--- src/rtl/waiz_argmax_stage.sv ---
// Argmax stage for the waiz_benchmark core. It snapshots a logit frame, scans it one element
// per cycle, and holds class index, max logit and top-1/top-2 margin under valid/ready.
module waiz_argmax_stage #(
    parameter int WIDTH       = 16,
    parameter int NFRAC       = 10,
    parameter int OUTPUT_SIZE = 5,
    localparam int IDX_W      = $clog2(OUTPUT_SIZE)
) (
    input  logic                    clk,
    input  logic                    reset,
    input  logic                    in_valid,
    input  logic signed [WIDTH-1:0] in_data [OUTPUT_SIZE],
    output logic                    busy,
    output logic                    out_valid,
    input  logic                    out_ready,
    output logic [IDX_W-1:0]        class_idx,
    output logic signed [WIDTH-1:0] max_value,
    output logic [WIDTH-1:0]        margin,
    output logic [7:0]              drop_count
);

    // state | meaning
    // IDLE  | waiting for a frame strobe
    // SCAN  | comparing snapshot[ptr] against running max/second, one per cycle
    // DONE  | result presented, waiting for out_ready
    typedef enum logic [1:0] {IDLE, SCAN, DONE} state_t;

    localparam logic signed [WIDTH-1:0] MOST_NEG = {1'b1, {(WIDTH-1){1'b0}}};
    localparam logic [IDX_W-1:0]        LAST_IDX = IDX_W'(OUTPUT_SIZE - 1);

    // Empty marker block; it only appears in the hierarchy for an illegal parameter set.
    if (NFRAC < 0 || NFRAC >= WIDTH || OUTPUT_SIZE < 2 || OUTPUT_SIZE > 256) begin : g_param_out_of_range
    end

    state_t state, state_nxt;

    logic signed [WIDTH-1:0] snap [OUTPUT_SIZE];
    logic signed [WIDTH-1:0] max_r, second_r;
    logic [IDX_W-1:0]        idx_r, ptr;

    logic signed [WIDTH-1:0] cur, max_nxt, second_nxt;
    logic [IDX_W-1:0]        idx_nxt;
    logic [WIDTH-1:0]        margin_nxt;
    logic                    last, capture, drop_hit;

    always_ff @(posedge clk or posedge reset) begin
        if (reset) state <= IDLE;
        else       state <= state_nxt;
    end

    always_comb begin
        state_nxt  = state;
        cur        = snap[ptr];
        max_nxt    = max_r;
        second_nxt = second_r;
        idx_nxt    = idx_r;
        last       = (ptr == LAST_IDX);
        capture    = 1'b0;
        drop_hit   = 1'b0;

        if (cur > max_r) begin
            second_nxt = max_r;
            max_nxt    = cur;
            idx_nxt    = ptr;
        end else if (cur > second_r) begin
            second_nxt = cur;
        end

        case (state)
            IDLE: begin
                if (in_valid) begin
                    capture   = 1'b1;
                    state_nxt = SCAN;
                end
            end
            SCAN: begin
                drop_hit = in_valid;
                if (last) state_nxt = DONE;
            end
            DONE: begin
                if (out_ready) begin
                    capture   = in_valid;
                    state_nxt = in_valid ? SCAN : IDLE;
                end else begin
                    drop_hit = in_valid;
                end
            end
            default: state_nxt = IDLE;
        endcase
    end

    // Low WIDTH bits of the WIDTH+1-bit difference equal the wrapped WIDTH-bit difference.
    assign margin_nxt = max_nxt - second_nxt;

    always_ff @(posedge clk or posedge reset) begin
        if (reset) begin
            for (int i = 0; i < OUTPUT_SIZE; i++) snap[i] <= '0;
            max_r      <= '0;
            second_r   <= '0;
            idx_r      <= '0;
            ptr        <= '0;
            class_idx  <= '0;
            max_value  <= '0;
            margin     <= '0;
            drop_count <= '0;
        end else begin
            if (capture) begin
                for (int i = 0; i < OUTPUT_SIZE; i++) snap[i] <= in_data[i];
                max_r    <= in_data[0];
                second_r <= MOST_NEG;
                idx_r    <= '0;
                ptr      <= IDX_W'(1);
            end else if (state == SCAN) begin
                max_r    <= max_nxt;
                second_r <= second_nxt;
                idx_r    <= idx_nxt;
                ptr      <= ptr + IDX_W'(1);
                if (last) begin
                    class_idx <= idx_nxt;
                    max_value <= max_nxt;
                    margin    <= margin_nxt;
                end
            end

            if (drop_hit && drop_count != 8'hFF) drop_count <= drop_count + 8'd1;
        end
    end

    assign busy      = (state != IDLE);
    assign out_valid = (state == DONE);

endmodule

--- config.mk ---
export PLATFORM = ihp-sg13g2
export DESIGN_NAME = waiz_argmax_stage
export DESIGN_NICKNAME = d
export VERILOG_FILES = /design/src/rtl/waiz_argmax_stage.sv
export SDC_FILE = /design/constraint.sdc
export NUM_CORES = 1
export LEC_CHECK = 0
export BUFFER_PORTS_ARGS = -buffer_cell sg13g2_buf_1
export CAP_MARGIN = 15
export CORE_MARGIN = 20
export CORE_UTILIZATION = 50
export CTS_BUF_LIST = sg13g2_buf_8
export CTS_CLUSTER_DIAMETER = 40
export DETAILED_ROUTE_END_ITERATION = 7
export HOLD_SLACK_MARGIN = 0.03
export PLACE_DENSITY = 0.71
export SYNTH_ARGS = -nofsm -noshare
export SYNTH_HDL_FRONTEND = slang
export SYNTH_SLANG_ARGS = --single-unit
--- constraint.sdc ---
create_clock -name clk -period 7.2 [get_ports clk]
set_input_delay 0.72 -clock clk [delete_from_list [all_inputs] [get_ports clk]]
set_output_delay 0.72 -clock clk [all_outputs]
set_load 0.005 [all_outputs]
After elaboration in Yosys (flattened, before gate mapping)
Cells that the tools add are included.
W data, S select, Z words.
{"block": "op_classes", "add_sub_neg": 3, "magnitude_cmp": 3, "n_eq_ne": 7, "mux": 25, "bitwise": 2, "reduce_logical": 6}
{"cell": "$mux W16", "n": 9}
{"cell": "$bmux W16 S3", "n": 1}
{"cell": "$gt A16 B16 Y1", "n": 2}
{"cell": "$sub A16 B16 Y16", "n": 1}
{"cell": "$mux W3", "n": 5}
{"cell": "$add A8 B1 Y8 const B", "n": 1}
{"cell": "$ne A8 B8 Y1 const B", "n": 1}
{"cell": "$mux W2", "n": 3}
{"cell": "$pmux W2 S3", "n": 1}
{"cell": "$reduce_and A3 Y1", "n": 2}
{"cell": "$ge A4 B4 Y1 const B", "n": 1}
{"cell": "$mux W1", "n": 4}
{"cell": "$ne A2 B2 Y1 const B", "n": 2}
{"cell": "$not A3 Y4", "n": 1}
{"cell": "$pmux W1 S2", "n": 2}
{"cell": "$reduce_bool A2 Y1", "n": 2}
{"cell": "$add A3 B1 Y3 const B", "n": 1}
{"cell": "$eq A3 B3 Y1 const B", "n": 1}
{"cell": "$eq A2 B1 Y1 const B", "n": 1}
{"cell": "$eq A2 B2 Y1 const B", "n": 1}
{"cell": "$logic_not A2 Y1", "n": 1}
{"cell": "$ne A2 B1 Y1 const B", "n": 1}
{"cell": "$logic_and A1 B1 Y1", "n": 1}
{"cell": "$not A1 Y1", "n": 1}
{"block": "totals", "reg_bits": 163, "inputBits": 84, "output_inout_bits": 45, "elab_cells": 60}

Depth between registers and ports, before layout
{"block": "depth", "ltp_word": 9, "depth_mapped": 22, "mapped_depth_nobuf": 16}

Worst setup path before layout
Ideal clock, no wire load.
{"block": "synth_path", "kind": "flip-flop to flip-flop", "startpoint": "register ptr[1]", "endpoint": "register margin[13]", "setup_time_ns": 0.128, "arrival_time_ns": 2.720, "required_time_ns": 7.072, "slack_ns": 4.352, "path_stages_with_launch": 20, "path_buffers": 3, "period_less_slack_ns": 2.848, "cell_sequence": "dfrbpq_1 > buf_16 > buf_16 > mux2_1 > a22oi_1 > nand2_2 > xnor2_1 > or4_1 > or4_1 > o21ai_1 > a21oi_2 > buf_8 > mux2_1 > a21oi_1 > a221oi_1 > a221oi_1 > nor4_1 > a22oi_1 > xnor2_1 > o21ai_1"}
{"block": "synth_between", "elab_chain_len": 8, "elab_cells_between_ends": 12, "classes_between": "add/sub: 1; order compare: 2; eq/ne: 1; mux: 6; bitwise: 1; reduce/logical: 1"}
{"item": "from (decl)", "line": "39", "text": "logic [IDX_W-1:0] idx_r, ptr;"}
{"item": "from (signal assigned)", "line": "117", "text": "ptr <= ptr + IDX_W'(1);"}
{"item": "$not A3 Y4 (not written as such)", "line": "53", "text": "cur = snap[ptr];"}
{"item": "$bmux W16 S3", "line": "53"}
{"item": "$mux W16 (not written as such) (2 in a row)", "line": "53"}
{"item": "$gt A16 B16 Y1", "line": "65", "text": "end else if (cur > second_r) begin"}
{"item": "$mux W16", "line": "65"}
{"item": "$mux W16", "line": "61", "text": "if (cur > max_r) begin"}
{"item": "$sub A16 B16 Y16", "line": "93", "text": "assign margin_nxt = max_nxt - second_nxt;"}
{"item": "to (signal assigned)", "line": "121", "text": "margin <= margin_nxt;"}
{"item": "to (decl)", "line": "18", "text": "output logic [WIDTH-1:0] margin,"}
Several ways; a longest one is shown, not always the timed one. The select of a mux whose other input is x is not followed.
A chain may end at the register's enable or synchronous reset.

Final worst setup path
Same ends and word-level chain as after synthesis.

==> flow_summary.toml <==
[clock_tree]
hold_buffers = 0
insertion_delay_ns = 0.32
cts_buffers = 49
root_buffer = "buf_8"
cts_setup_buffers = 0
htreeDepth = 5
cts-resized-gates = 0
cts_sinks = 163
clockBufferDepth = 3
clk_pin_slew_ns = 0.03
cts_tree = "done"

[global_routing]
grt_util_all_layers = 0.0964
grt_max_degree = 17
antenna_found_initial = 0
grt_pass1_wl_um = 57900
gr-total-overflow = 0
grt_pass1_vias = 8638

[setup_path]
startpoint_type = "register"
reg2reg_slack_ns = 3.11
cp.required_ns = 7.38
crit_path_end_kind = "register"
worstPathArrival_ns = 4.27
path_max_fanout = 8
worstSetupPathType = "register to register"

[placed_design]
hpwl_um = 30200
postPlaceCellArea_mm2 = 0.0186
place.gp.congestion = 0.546
port_buffers = 128

[sta]
setup_viol = 0
max_freq_ghz = 0.245
min_period_ns = 4.09
setup_tns_ns = 0
drv_fanout = 1
finalCritPeriodShare = 0.568
finalHoldViolCount = 0
fin_skew_ns = 0.0253
slew-limit-headroom = 0.840
tightest_slew_ns = 0.401
slew_viol_final = 0
rsz0062_at_grt = "no"

[run]
cap_violations = 0

[logic_synthesis]
ys_ff_latch = 163
syn_inst = 1067
avgSynthCellArea_um2 = 16.7
synth_comb_area_leader = "simple AND/OR/NAND/NOR gates"
yosysWarnings = 1
yosysTopAreaCell = "dfrbpq_1"
synthSimpleGateAreaFrac = 0.179
synthMuxAreaShare = 0.149
syn_nets = 1151
synth_compound_area_frac = 0.131
yosys-top-cells-area = "dfrbpq_1, mux2_1, nand2_1"
ys_seq_area_frac = 0.448
synth_top_area_frac = 0.448
yosysUniqueCellTypes = 37
syn_area_mm2 = 0.0178
synth-xor-area-share = 0.0350

[detailed_routing]
drc = 0
ant_nets = 0
wire_per_inst_um = 30.1
dr.pass1.iters = 4
drt_iter0_drc = 586
wl_um = 38000
vias = 8334
routed_via_density = 6.60

[floorplanning]
die_h_um = 229
core_area_mm2 = 0.0349
row_count = 49
floorplan.tapcells = 0
start_util = 0.511
die-area_mm2 = 0.0523
io_pins = 129
die-width_um = 229

[finish]
fillers = 1894
antenna_cells = 0
nets = 1345
mostFrequentLayoutCells = "buf_1, dfrbpq_1, mux2_1"
final_common_cell = "buf_1"
areaGrowthSynthToFinish_pct = 11.1
postLayoutCellArea_mm2 = 0.0198
drive_above_1_share = 0.0491

[status]
status = "finished with violations"
violations = "fanout limit"

[min_path]
hold_class = "register to register"
critical path: stages (launching register included):
cell and delay (ns):
dfrbpq_1 0.25, buf_1 0.20, buf_1 0.19, buf_1 0.22
mux2_1 0.21, a22oi_1 0.22, nand2_1 0.17, xnor2_1 0.11
nand4_1 0.28, or4_1 0.27, o21ai_1 0.20, a21oi_2 0.13
buf_1 0.19, mux2_1 0.20, a21oi_1 0.08, a221oi_1 0.28
a221oi_1 0.19, nor4_1 0.19, a22oi_1 0.18, xnor2_1 0.14
o21ai_1 0.08
final timing paths:
kind,startpoint,end,depth (start not counted)
setup / recovery,ptr[1],margin[13],20
hold / removal,max_value[10],max_value[10],2
setup reg to reg,ptr[1],margin[13],20
hold reg to reg,max_value[10],max_value[10],2
max in group asynchronous,reset,margin[14],9
min in group asynchronous,reset,drop_count[5],2
sequential cells by signal, summed over array words and instances, names as in the netlist:
| register | count |
|---|---|
| class_idx | 3 |
| second_r | 16 |
| margin | 16 |
| idx_r | 3 |
| drop_count | 8 |
| ptr | 3 |
| state | 2 |
| max_r | 16 |
| max_value | 16 |
| snap | 80 |
Yosys cell counts (all sizes together):
cell type and instances:
a21o 23, a21oi 42, a221oi 25, a22oi 49, and2 27, and3 9, and4 1, buf 85
dfrbpq 163, inv 37, mux2 146, nand2 144, nand2b 10, nand3 46, nand3b 5, nand4 10
nor2 58, nor2b 18, nor3 12, nor4 7, o21ai 83, or2 14, or3 6, or4 4
xnor2 37, xor2 6
per-layer routing:
metal   vias up  GRT usage  wire length, µm
Metal1     4254          -                -
Metal2     3863      0.217            17900
Metal3      211      0.171            18900
Metal4        6    0.00169             1180
Metal5        -          0               36
area by class of cell:
type / instances / area [µm²] / share of cell area
clock buffers: 49 / 1160 / 0.0584
multi-input cells: 782 / 8780 / 0.444
inverters: 37 / 201 / 0.0102
repair buffers: 228 / 1650 / 0.0836
flip-flops and latches: 163 / 7990 / 0.403
clock inverters: 3 / 16.3 / 0.000825
logic make-up (layout without fill, tap and decap cells):
logic type      after synthesis  count (layout)
buf+inv                     122             317
simple gates                371             371
flops                       163             163
mux                         146             146
xor+xnor                     43              43
compound gates              222             222
through the flow:
stage / util / hold slack, ns / setup slack (ns) / instances
floorplan: - / 0.267 / 3.50 / 1067
global placement: 0.534 / 0.270 / 3.38 / 1210
detailed placement: 0.534 / 0.274 / 3.22 / 1210
CTS: 0.568 / 0.281 / 3.17 / 1262
global route: 0.568 / 0.291 / 2.85 / 1262
finish: 0.568 / 0.277 / 3.11 / 1262
Power is left out: the tool's default activity adds up to more than one toggle a clock period on the data nets, which glitch-free logic cannot reach.
